`config.mk`:
```
export PLATFORM = ihp-sg13g2
export DESIGN_NAME = valve_shift_loader
export DESIGN_NICKNAME = d
export VERILOG_FILES = /design/src/rtl/valve_shift_loader.sv
export SDC_FILE = /design/constraint.sdc
export NUM_CORES = 1
export LEC_CHECK = 0
export BUFFER_PORTS_ARGS = -buffer_cell sg13g2_buf_4
export CORE_UTILIZATION = 52
export DETAILED_ROUTE_END_ITERATION = 6
export GPL_ROUTABILITY_DRIVEN = 0
export PLACE_DENSITY = 0.83
export SYNTH_ARGS = -nofsm -noshare
export SYNTH_HDL_FRONTEND = slang
export SYNTH_SLANG_ARGS = --single-unit
```
`constraint.sdc`:
```
create_clock -name clk -period 1.1 [get_ports clk]
set_input_delay 0.165 -clock clk [delete_from_list [all_inputs] [get_ports clk]]
set_output_delay 0.165 -clock clk [all_outputs]
set_load 0.02 [all_outputs]
```
`src/rtl/valve_shift_loader.sv`:
```
// valve_shift_loader
// Shifts a parallel valve pattern MSB-first into the serial valve-driver chain
// on sdata/sclk. It then pulses latch_en so the driver latches update all valves
// in one step. All outputs are registered. A reset mid-load abandons the load
// before latch_en is raised, so the drivers keep their previous outputs.
module valve_shift_loader #(
    parameter int NUM_VALVES = 32,
    parameter int CLK_DIV    = 4,
    parameter int LE_CYCLES  = 2
) (
    input  logic                  clk,
    input  logic                  rst,
    input  logic [NUM_VALVES-1:0] pattern_in,
    input  logic                  pattern_valid,
    output logic                  pattern_ready,
    output logic                  busy,
    output logic                  sclk,
    output logic                  sdata,
    output logic                  latch_en,
    output logic                  done,
    output logic [NUM_VALVES-1:0] current_pattern
);

    localparam int BIT_W = $clog2(NUM_VALVES + 1);
    localparam int DIV_W = $clog2(CLK_DIV + 1);
    localparam int LE_W  = $clog2(LE_CYCLES + 1);

    localparam logic [BIT_W-1:0] BIT_LAST = BIT_W'(NUM_VALVES - 1);
    localparam logic [DIV_W-1:0] DIV_LAST = DIV_W'(CLK_DIV - 1);
    localparam logic [LE_W-1:0]  LE_LAST  = LE_W'(LE_CYCLES - 1);

    typedef enum logic [2:0] {
        S_IDLE,
        S_SHIFT_LO,
        S_SHIFT_HI,
        S_LATCH,
        S_DONE
    } state_t;

    state_t                r_state;
    logic [BIT_W-1:0]      r_bit_cnt;
    logic [DIV_W-1:0]      r_div_cnt;
    logic [LE_W-1:0]       r_le_cnt;
    // r_shadow holds the bits still to be sent after the one on sdata,
    // MSB next. r_pattern keeps the whole captured pattern for the final latch.
    logic [NUM_VALVES-1:0] r_shadow;
    logic [NUM_VALVES-1:0] r_pattern;
    logic                  r_ready;
    logic                  r_busy;
    logic                  r_sclk;
    logic                  r_sdata;
    logic                  r_latch_en;
    logic                  r_done;
    logic [NUM_VALVES-1:0] r_current;

    logic w_accept;
    logic w_bit_end;

    assign w_accept  = pattern_valid && r_ready;
    assign w_bit_end = (r_state == S_SHIFT_HI) && (r_div_cnt == DIV_LAST);

    assign pattern_ready   = r_ready;
    assign busy            = r_busy;
    assign sclk            = r_sclk;
    assign sdata           = r_sdata;
    assign latch_en        = r_latch_en;
    assign done            = r_done;
    assign current_pattern = r_current;

    // Pattern storage: capture on accept, then advance one bit at each sclk-high end.
    always_ff @(posedge clk) begin
        if (w_accept) begin
            r_shadow  <= {pattern_in[NUM_VALVES-2:0], 1'b0};
            r_pattern <= pattern_in;
        end else if (w_bit_end) begin
            r_shadow  <= {r_shadow[NUM_VALVES-2:0], 1'b0};
        end
    end

    // Load sequencer: outputs are assigned on state transitions so they line up with the state.
    always_ff @(posedge clk) begin
        if (rst) begin
            r_state    <= S_IDLE;
            r_bit_cnt  <= '0;
            r_div_cnt  <= '0;
            r_le_cnt   <= '0;
            r_ready    <= 1'b1;
            r_busy     <= 1'b0;
            r_sclk     <= 1'b0;
            r_sdata    <= 1'b0;
            r_latch_en <= 1'b0;
            r_done     <= 1'b0;
            r_current  <= '0;
        end else begin
            r_done <= 1'b0;
            case (r_state)
                S_IDLE: begin
                    if (w_accept) begin
                        r_state   <= S_SHIFT_LO;
                        r_ready   <= 1'b0;
                        r_busy    <= 1'b1;
                        r_sclk    <= 1'b0;
                        r_sdata   <= pattern_in[NUM_VALVES-1];
                        r_bit_cnt <= '0;
                        r_div_cnt <= '0;
                    end
                end
                S_SHIFT_LO: begin
                    if (r_div_cnt == DIV_LAST) begin
                        r_state   <= S_SHIFT_HI;
                        r_div_cnt <= '0;
                        r_sclk    <= 1'b1;
                    end else begin
                        r_div_cnt <= r_div_cnt + DIV_W'(1);
                    end
                end
                S_SHIFT_HI: begin
                    if (r_div_cnt == DIV_LAST) begin
                        r_div_cnt <= '0;
                        r_sclk    <= 1'b0;
                        // sdata moves only together with the sclk fall.
                        // After the last bit the remaining shadow is zero.
                        r_sdata   <= r_shadow[NUM_VALVES-1];
                        r_bit_cnt <= r_bit_cnt + BIT_W'(1);
                        if (r_bit_cnt == BIT_LAST) begin
                            r_state    <= S_LATCH;
                            r_latch_en <= 1'b1;
                            r_le_cnt   <= '0;
                        end else begin
                            r_state <= S_SHIFT_LO;
                        end
                    end else begin
                        r_div_cnt <= r_div_cnt + DIV_W'(1);
                    end
                end
                S_LATCH: begin
                    if (r_le_cnt == LE_LAST) begin
                        r_state    <= S_DONE;
                        r_latch_en <= 1'b0;
                        r_done     <= 1'b1;
                        r_current  <= r_pattern;
                    end else begin
                        r_le_cnt <= r_le_cnt + LE_W'(1);
                    end
                end
                S_DONE: begin
                    r_state <= S_IDLE;
                    r_busy  <= 1'b0;
                    r_ready <= 1'b1;
                end
                default: begin
                    r_state <= S_IDLE;
                end
            endcase
        end
    end

endmodule

```
# --- Word level (Yosys, flattened, before mapping) ---
# Index checks and enable logic that the tools add are counted.
# Widths: inputs -> output; s select.
word_totals:
  ram_bits: 0
  mem_bits_ro: 0
  latchBits: 0
  n_memories: 0
  out_inout_bits: 38
  regBits: 115
  elab_cells: 82
classes:
  shifts: 0
  n_addsub: 3
  mux: 33
  multipliers: 0
  bitwise: 1
  eq_ne: 13
  magnitude_cmp: 0
  div: 0
  n_reduce_logical: 19
ops:
  columns: ["cell", "n"]
  rows:
  - ["$mux 32", 2]
  - ["$mux 3", 6]
  - ["$reduce_and 4->1", 4]
  - ["$mux 6", 2]
  - ["$pmux 3 s4", 1]
  - ["$pmux 6 s2", 1]
  - ["$mux 1", 10]
  - ["$reduce_bool 2->1", 5]
  - ["$eq 3x2->1 const B", 3]
  - ["$mux 2", 4]
  - ["$ne 2x2->1 const B", 4]
  - ["$pmux 1 s2", 4]
  - ["$add 6x1->6 const B", 1]
  - ["$eq 6x5->1 const B", 1]
  - ["$pmux 3 s2", 1]
  - ["$reduce_and 2->1", 3]
  - ["$ne 2x1->1 const B", 2]
  - ["$pmux 2 s2", 1]
  - ["$reduce_or 2->1", 2]
  - ["$add 3x1->3 const B", 1]
  - ["$eq 3x1->1 const B", 1]
  - ["$eq 3x3->1 const B", 1]
  - ["$logic_not 3->1", 1]
  - ["$pmux 1 s3", 1]
  - ["6 further kinds", 7]

# --- Longest topological paths before layout ---
# Gate-level depths: netlist of the first run.
logic_depth:
  ltp_word: 4
  mapped_depth: 7

# --- Least setup slack after synthesis of the first run ---
# Ideal clock, no wire load.
synth_path:
  path_kind: "register to register"
  from: "register r_div_cnt[0]"
  to: "register r_shadow[10]"
  arrival_time_ns: 0.956
  path_stages_with_launch: 8
  setup_slack_ns: 0.022
  setup_time_ns: 0.122
  cell_sequence: "dfrbpq_1 > nand3b_1 > buf_4 > nor4_2 > buf_8 > buf_16 > mux2_1 > mux2_1"
synth_between:
  elab_chain_len: 3
synth_lines:
  columns: ["item", "line_no", "rtl"]
  rows:
  - ["from (decl)", "42", "logic [DIV_W-1:0] r_div_cnt;"]
  - ["from (signal assigned)", "114", "r_div_cnt <= r_div_cnt + DIV_W'(1);"]
  - ["from (signal assigned)", "133", "r_div_cnt <= r_div_cnt + DIV_W'(1);"]
  - ["$eq 3x2->1", "60", "assign w_bit_end = (r_state == S_SHIFT_HI) && (r_div_cnt == DIV_LAST);"]
  - ["$logic_and 1x1->1", "60", null]
  - ["$reduce_bool 2->1 (no source line)", null, null]
  - ["to (signal assigned)", "73", "r_shadow <= {pattern_in[NUM_VALVES-2:0], 1'b0};"]
  - ["to (signal assigned)", "76", "r_shadow <= {r_shadow[NUM_VALVES-2:0], 1'b0};"]
  - ["to (decl)", "46", "logic [NUM_VALVES-1:0] r_shadow;"]
# No other way between the ends.
# A chain may end at the register's enable or synchronous reset.

# --- Worst setup path after layout of the first run ---
layout_path:
  from: "register r_div_cnt[2]"
  to: "register r_shadow[25]"
# The elaborated chain is that of the path after synthesis.

==> results of run 1 <==
## path summary, 6_finish.rpt
| check | endpoint | slack [ps] | cells after the start | start |
|---|---|---|---|---|
| min | sclk | 280 | 3 | rst |
| min reg2reg | busy | 290 | 2 | busy |
| max reg2reg | r_shadow[25] | -40 | 6 | r_div_cnt[2] |
| max | r_shadow[25] | -40 | 6 | r_div_cnt[2] |
## what timing repair did
item | CTS | global route
resized for setup | 2 | 10
setup buffers | 5 | 1
hold buffers | 34 | 0
pin swaps | 1 | 1
hold endpoints to repair | 67 | 0
endpoints found under the setup margin | 32 | 63
## stage by stage
step	instance area, um2	util
floorplan	10800	-
global placement	11900	0.636
detailed placement	11900	0.636
CTS	13500	0.719
global route	13600	0.723
finish	13600	0.723
## Yosys cell counts (2+ instances only)
cell	number
nor4_2	2
or3_1	4
mux2_1	97
nand2_1	45
and3_1	2
or2_2	2
nand2b_1	2
buf_16	5
dfrbpq_1	115
buf_8	4
buf_4	9
buf_2	9
a21oi_2	30
a21oi_1	15
nor2b_1	2
and2_1	5
nor3_1	17
buf_1	6
nand2_2	31
inv_1	9
o21ai_1	5
nor2_1	12
## cells by family after synthesis
group           count (synthesis)  synth area share
simple gates                  133             0.125
flops                         115             0.567
mux                            97             0.177
compound gates                 53            0.0659
buf+inv                        42            0.0630
xor+xnor                        1           0.00146
other cells                     1          0.000730
## registers in the layout, summed over array words and instances, names as in the netlist, 2 cells and up
| register | cells |
|---|---|
| current_pattern | 32 |
| r_pattern | 32 |
| r_shadow | 31 |
| r_bit_cnt | 6 |
| r_div_cnt | 3 |
| r_state | 3 |
| r_le_cnt | 2 |
## area by class of cell
cell class,instances,area (um2),share of cell area
Clock buffer,49,856,0.0632
Inverter,9,49.0,0.00361
Tie cell,115,835,0.0616
Sequential cell,115,5640,0.416
Multi-Input combinational cell,284,3680,0.272
Clock inverter,13,70.8,0.00522
Timing Repair Buffer,173,2430,0.179
## critical path, stage by stage, from the launching register on
cell      delay [ps]
dfrbpq_1         180
nand3b_1         140
nor4_2           160
buf_4            170
buf_8             90
mux2_1           160
mux2_1           120
## power by group through the flow
stage / logic (mW) / registers (mW) / clock network, mW
floorplan: 0.502 / 6.23 / 0
detailed placement: 0.700 / 6.27 / 0
finish: 0.799 / 6.22 / 3.50
CTS: 0.784 / 6.22 / 3.53
global placement: 0.679 / 6.26 / 0
global route: 0.873 / 6.25 / 3.79
## layer usage
metal   up-vias  part of all wire  wire [um]
Metal1     2125                 -          -
Metal2     1683              0.58      10400
Metal3       45              0.41       7350
Metal4        0             0.011        203
Metal5        -                 0          0
==> impl_metrics.tcl, run 1 <==
set metrics [dict create \
    vias 3853 \
    timing.final.crit_share 1.04 \
    synth_area_leaders "dfrbpq_1 (57%), mux2_1 (18%), a21oi_2 (4.4%)" \
    drv_cap 0 \
    fin_crit_ps 1140 \
    clk_latency_ps 430 \
    yosysWarnings 1 \
    numCtsBuffers 49 \
    synthCells 442 \
    critPathRequiredTime_ps 1400 \
    fillers 767 \
    fp-row-count 36 \
    area_delta_synth_final_pct 36.4 \
    start_util 0.530 \
    drtIter0Drc 152 \
    metal4_usage 0 \
    cp_max_fo 8 \
    clk_root_buffer_cell "buf_4" \
    grtUsagemetal3 0.124 \
    drc 0 \
    drv_fanout 1 \
    fin_hold_ws_ps 276 \
    fin_skew_ps 7.34 \
    synth_seq_cells 115 \
    ir_drop_mv 18.5 \
    pwr_density_cell_mw_per_mm2 776 \
    arrival_ps 1440 \
    die_area_mm2 0.0300 \
    nNetsFinal 782 \
    grt-busiest-layer "Metal2" \
    layout_common_cells "tiehi (115), buf_4 (114), dfrbpq_1 (112), mux2_1 (97), nand2_1 (45)" \
    seqPwrFrac 0.591 \
    n_antenna_cell 0 \
    synthFlopType "dfrbpq_1" \
    die_w_um 173 \
    fmax_mhz 878 \
    rsz0062_at_grt "yes" \
    grt-ovfl-total 0 \
    detail-route-antenna-nets 0 \
    setup_violations 30 \
    stdcell_count 758 \
    pwr-share-clk 0.333 \
    dr.pass1.iters 4 \
    path_clk_slew_ps 40 \
    synth_top_area_share 0.567 \
    io_buffers 72 \
    yosysSeqAreaShare 0.567 \
    finalWirelength_um 18000 \
    fp.coreArea_mm2 0.0187 \
    grt_use_metal2 0.220 \
    post-synth-top-area-cell "dfrbpq_1" \
    drive_gt1_frac 0.303 \
    die_h_um 173 \
    htree_levels 5 \
    switchingPower_mw 1.77 \
    ios 73 \
    startpoint_type "register" \
    synth.avg_cell_area_um2 22.5 \
    hp-class "primary input to register" \
    violations "max-fanout violations, negative setup slack" \
    p_int_mw 8.75 \
    routedWlPerCell_um 23.7 \
    cts_tree "done" \
    tns_ps -821 \
    yosysUniqueCellTypes 36 \
    worstMarginPinSlew_ps 264 \
    grt_pass1_wl_um 28600 \
    hold_viol_final 0 \
    grt_max_degree 17 \
    power_mw 10.5 \
    antenna_found_initial 0 \
    end_kind "register" \
    p_leak_nw 445 \
    grt_usage 0.0830 \
    setup_slack_ps -38.6 \
    slew_headroom 0.895 \
    critPathKind "register to register" \
    dpl.cell_count 656 \
    hpwlAfterDp_um 12700 \
    combPwrFrac 0.076 \
    cts_sinks 115 \
    outcome "finished with violations" \
    viasPerCell 5.08 \
    final_common_cell "tiehi" \
    p_sw_frac 0.168 \
    grt_pass1_vias 4262 \
    cts_buffer_depth 3 \
    synthesis.area_mm2 0.00994 \
    drv_slew 0 \
    dp_slack_ps -15.8 \
    num_tap_cells 0 \
]
(Power assumes the default switching activity.)
==> run 2, diff against run 1 <==
--- a/config.mk
+++ b/config.mk
@@ -6,10 +6,11 @@
 export NUM_CORES = 1
 export LEC_CHECK = 0
 export BUFFER_PORTS_ARGS = -buffer_cell sg13g2_buf_4
-export CORE_UTILIZATION = 52
+export CORE_UTILIZATION = 58
+export CTS_CLUSTER_DIAMETER = 50
 export DETAILED_ROUTE_END_ITERATION = 6
 export GPL_ROUTABILITY_DRIVEN = 0
-export PLACE_DENSITY = 0.83
+export PLACE_DENSITY = 0.87
 export SYNTH_ARGS = -nofsm -noshare
 export SYNTH_HDL_FRONTEND = slang
 export SYNTH_SLANG_ARGS = --single-unit
==> constraint.sdc (replaced) <==
create_clock -name clk -period 1.2 [get_ports clk]
set_input_delay 0.18 -clock clk [delete_from_list [all_inputs] [get_ports clk]]
set_output_delay 0.18 -clock clk [all_outputs]
set_load 0.02 [all_outputs]
==> impl_metrics.tcl, run 2 (synthesis gave the netlist of run 1 again) <==
set metrics [dict create \
    hp-class "primary input to register" \
    cp_max_fo 8 \
    numCtsBuffers 49 \
    switchingPower_mw 1.69 \
    dr.pass1.iters 4 \
    setup.worst_path.end "r_shadow[26]" \
    die_h_um 166 \
    holdPathStages 3 \
    clk_root_buffer_cell "buf_4" \
    seqPwrFrac 0.589 \
    power_mw 9.70 \
    p_leak_nw 345 \
    drc 0 \
    num_tap_cells 0 \
    drive_gt1_frac 0.299 \
    die_w_um 166 \
    area_delta_synth_final_pct 34.4 \
    fin_util 0.796 \
    slew_headroom 0.856 \
    reg2reg_to "r_shadow[26]" \
    drtIter0Drc 262 \
    drv_cap 0 \
    antenna_found_initial 0 \
    worstMarginPinSlew_ps 360 \
    r2r_start "r_div_cnt[1]" \
    pwr-share-clk 0.334 \
    p_int_mw 8.00 \
    reg2reg_slack_ps -70 \
    fp.coreArea_mm2 0.0168 \
    critPathKind "register to register" \
    grt_max_degree 17 \
    stdcell_count 745 \
    setup_slack_ps -68.5 \
    cts_sinks 115 \
    dpl.cell_count 643 \
    hold_viol_final 0 \
    fin_skew_ps 6.64 \
    die_area_mm2 0.0275 \
    drv_fanout 1 \
    hpwlAfterDp_um 12900 \
    ios 73 \
    finalWirelength_um 20400 \
    vias 4155 \
    htree_levels 5 \
    critPathRequiredTime_ps 1510 \
    rr_worst_depth 6 \
    fin_crit_ps 1270 \
    ir_drop_mv 17.1 \
    pwr_density_cell_mw_per_mm2 726 \
    p_sw_frac 0.175 \
    cts_buffer_depth 3 \
    io_buffers 72 \
    startpoint_type "register" \
    routedWlPerCell_um 27.3 \
    cts_tree "done" \
    detail-route-antenna-nets 0 \
    start_util 0.593 \
    setup_violations 19 \
    fp-row-count 34 \
    combPwrFrac 0.077 \
    hold_start "rst" \
    path_clk_slew_ps 40 \
    rsz0062_at_grt "yes" \
    crit_start "r_div_cnt[1]" \
    outcome "finished with violations" \
    drv_slew 0 \
    dp_slack_ps -25.6 \
    grt-ovfl-total 0 \
    grt_usage 0.0987 \
    fillers 555 \
    final_common_cell "tiehi" \
    fmax_mhz 788 \
    grt_pass1_vias 4384 \
    clk_latency_ps 430 \
    arrival_ps 1580 \
    grt_pass1_wl_um 31000 \
    layout_common_cells "tiehi (115), dfrbpq_1 (112), buf_4 (112), mux2_1 (97), nand2_1 (45)" \
    viasPerCell 5.58 \
    n_antenna_cell 0 \
    timing.final.crit_share 1.06 \
    violations "max-fanout violations, negative setup slack" \
    end_kind "register" \
    nNetsFinal 769 \
]
[run 2: changes by cell type in the layout (fill, tap and decap cells not counted), sizes merged]
cell,before,now
buf,188,176
dlygate4sd3,34,33
[run 2: timing repair]
action,CTS,global route
hold buffers,33,0
pin swaps,2,3
hold endpoints to repair,64,0
setup endpoints to repair,24,42
setup buffers,3,5
resized for setup,8,12
[run 2: how the worst min path moves through the flow]
stage                    to  slack [ps]
3_5_place_dp   r_div_cnt[2]         260
6_report       r_bit_cnt[5]          20
5_1_grt        r_bit_cnt[5]           3
3_3_place_gp   r_div_cnt[2]         260
4_1_cts        r_bit_cnt[5]           7
2_1_floorplan  r_div_cnt[2]         250
[run 2: routing by layer]
layer / global-route usage / vias up / routed length (um) / share of wire
Metal2: 0.272 / 1878 / 11200 / 0.55
Metal1: - / 2097 / - / -
Metal5: 0 / - / 0 / 0
Metal4: 0.000986 / 0 / 1270 / 0.063
Metal3: 0.138 / 180 / 7850 / 0.39
[run 2: worst max-delay path, cell delays in order (launching register included)]
cell	delay, ps
dfrbpq_2	200
nand3b_1	170
nor4_2	200
buf_2	160
buf_8	100
mux2_1	180
mux2_1	140
[run 2: power groups by stage]
stage          registers [mW]  clock network (mW)  logic (mW)
2_1_floorplan            5.71                   0       0.461
3_3_place_gp             5.74                   0       0.594
3_5_place_dp             5.75                   0       0.621
4_1_cts                  5.71                3.23       0.703
5_1_grt                  5.73                3.47       0.800
6_report                 5.71                3.24       0.744
[run 2: stage by stage]
stage	area (um2)	TNS [ps]	hold WS [ps]
floorplan	10800	0	252
global placement	11700	0	263
detailed placement	11700	-125	264
CTS	13300	0	7.17
global route	13400	-1250	2.80
finish	13400	-558	22.3
[run 2: layout make-up]
type,instances,area [um2],area share
clock buffer,49,856,0.0641
clock inverter,13,70.8,0.00529
inverter,9,49.0,0.00367
multi-input combinational,284,3690,0.276
sequential,115,5640,0.422
tie,115,835,0.0624
timing repair buffer,160,2220,0.166
==> run 3, diff against run 2 <==
--- a/config.mk
+++ b/config.mk
@@ -5,10 +5,10 @@
 export SDC_FILE = /design/constraint.sdc
 export NUM_CORES = 1
 export LEC_CHECK = 0
-export BUFFER_PORTS_ARGS = -buffer_cell sg13g2_buf_4
-export CORE_UTILIZATION = 58
+export CORE_UTILIZATION = 62
 export CTS_CLUSTER_DIAMETER = 50
 export DETAILED_ROUTE_END_ITERATION = 6
+export DONT_BUFFER_PORTS = 1
 export GPL_ROUTABILITY_DRIVEN = 0
 export PLACE_DENSITY = 0.87
 export SYNTH_ARGS = -nofsm -noshare
==> impl_metrics.tcl, run 3 (synthesis gave the netlist of run 1 again) <==
set metrics [dict create \
    ir_drop_mv 14.4 \
    finalWirelength_um 19500 \
    pwr-share-clk 0.336 \
    cts_sinks 115 \
    p_sw_frac 0.173 \
    drc 0 \
    die_w_um 162 \
    viasPerCell 5.78 \
    grt_pass1_wl_um 29000 \
    fp-row-count 33 \
    clk_latency_ps 420 \
    start_util 0.631 \
    arrival_ps 1580 \
    cts_tree "done" \
    setup_slack_ps -77.5 \
    switchingPower_mw 1.66 \
    path_clk_slew_ps 40 \
    num_tap_cells 0 \
    critPathRequiredTime_ps 1500 \
    critPathKind "register to register" \
    dr.pass1.iters 5 \
    cp_cell_sequence "nand3b_1 -> nor4_2 -> buf_2 -> buf_4 -> buf_1 -> mux2_1 -> mux2_1" \
    grt_pass1_vias 4067 \
    drv_slew 0 \
    outcome "finished with violations" \
    cp_max_fo 5 \
    cts_buffer_depth 3 \
    io_buffers 0 \
    drv_fanout 2 \
    nNetsFinal 700 \
    fmax_mhz 783 \
    htree_levels 5 \
    seqPwrFrac 0.595 \
    area_delta_synth_final_pct 25.3 \
    combPwrFrac 0.069 \
    vias 3905 \
    violations "max-fanout violations, negative setup slack" \
    fin_crit_ps 1280 \
    power_mw 9.61 \
    n_antenna_cell 0 \
    grt-ovfl-total 0 \
    p_leak_nw 315 \
    crit_path_frequent_cell "mux2_1" \
    antenna_found_initial 0 \
    timing.final.crit_share 1.06 \
    pwr_density_cell_mw_per_mm2 772 \
    setup_violations 20 \
    drv_cap 0 \
    ios 73 \
    rsz0062_at_grt "yes" \
    hpwlAfterDp_um 12000 \
    worstMarginPinSlew_ps 312 \
    startpoint_type "register" \
    grt_max_degree 54 \
    layout_common_cells "tiehi (115), dfrbpq_1 (111), mux2_1 (97), nand2_1 (45), buf_4 (42)" \
    end_kind "register" \
    p_int_mw 7.96 \
    tns_ps -496 \
    drive_gt1_frac 0.228 \
    cpPeakStageDelay_ps 200 \
    die_area_mm2 0.0261 \
    clk_root_buffer_cell "buf_4" \
    fin_skew_ps 10.9 \
    detail-route-antenna-nets 0 \
    hold_viol_final 0 \
    grt_usage 0.0994 \
    critPathSlowestCell "dfrbpq_1" \
    die_h_um 162 \
    routedWlPerCell_um 28.8 \
    slew_headroom 0.876 \
    hp-class "primary input to register" \
    fp.coreArea_mm2 0.0157 \
    drtIter0Drc 303 \
    numCtsBuffers 49 \
    final_common_cell "tiehi" \
]
run 3: changes by cell type in the layout (fill, tap and decap cells not counted), sizes merged:
cell	previous run	this run
buf	176	103
dlygate4sd3	33	37
run 3: power by group through the flow:
| stage | Combinational [mW] | Clock (mW) | Sequential, mW |
|---|---|---|---|
| 6_report | 0.666 | 3.23 | 5.72 |
| 3_3_place_gp | 0.489 | 0 | 5.74 |
| 3_5_place_dp | 0.510 | 0 | 5.76 |
| 5_1_grt | 0.725 | 3.46 | 5.75 |
| 2_1_floorplan | 0.461 | 0 | 5.71 |
| 4_1_cts | 0.602 | 3.21 | 5.71 |
run 3: path summary, 6_finish.rpt:
| kind | startpoint | to | slack [ps] | cells after the start |
|---|---|---|---|---|
| setup / recovery | r_div_cnt[2] | r_shadow[2] | -80 | 7 |
| hold / removal | pattern_in[31] | sdata | 30 | 3 |
| setup reg to reg | r_div_cnt[2] | r_shadow[2] | -80 | 7 |
| hold reg to reg | r_pattern[19] | current_pattern[19] | 290 | 2 |
run 3: per-layer routing:
layer	share of wire	track usage	up-vias	routed length, um
Metal4	0.071	0.00764	6	1390
Metal2	0.54	0.266	1775	10600
Metal3	0.38	0.140	163	7430
Metal5	0.0031	0	-	60
Metal1	-	-	1961	-
run 3: critical path: cells and delay by family (launching register included):
family | cells | cell delay (ps)
buffers and inverters | 3 | 340
AND/OR/NAND/NOR | 2 | 300
flip-flops | 1 | 200
multiplexers | 2 | 320
run 3: final cells by class:
class,count,area (um2)
fillers,543,3290
clock inverters,13,70.8
clock buffers,49,856
inverters,9,49.0
flip-flops and latches,115,5640
multi-input cells,284,3690
tie cells,115,835
repair buffers,91,1310
run 3: metrics by stage:
stage,worst slack (ps),utilization,hold WS [ps],cell area [um2],std cells
final,-77.5,0.791,34.5,12500,676
after global placement,72.2,0.679,256,10700,569
after CTS,7.55,0.775,-181,12200,667
after global routing,-127,0.791,19.0,12500,676
after detailed placement,21.8,0.679,259,10700,569
after floorplan,122,-,252,10800,556
run 3: timing repair:
item / 4_1_cts / 5_1_grt
hold buffers: 36 / 2
endpoints found under the setup margin: 0 / 44
resized for setup: 0 / 21
hold endpoints to repair: 115 / 48
setup buffers: 0 / 7
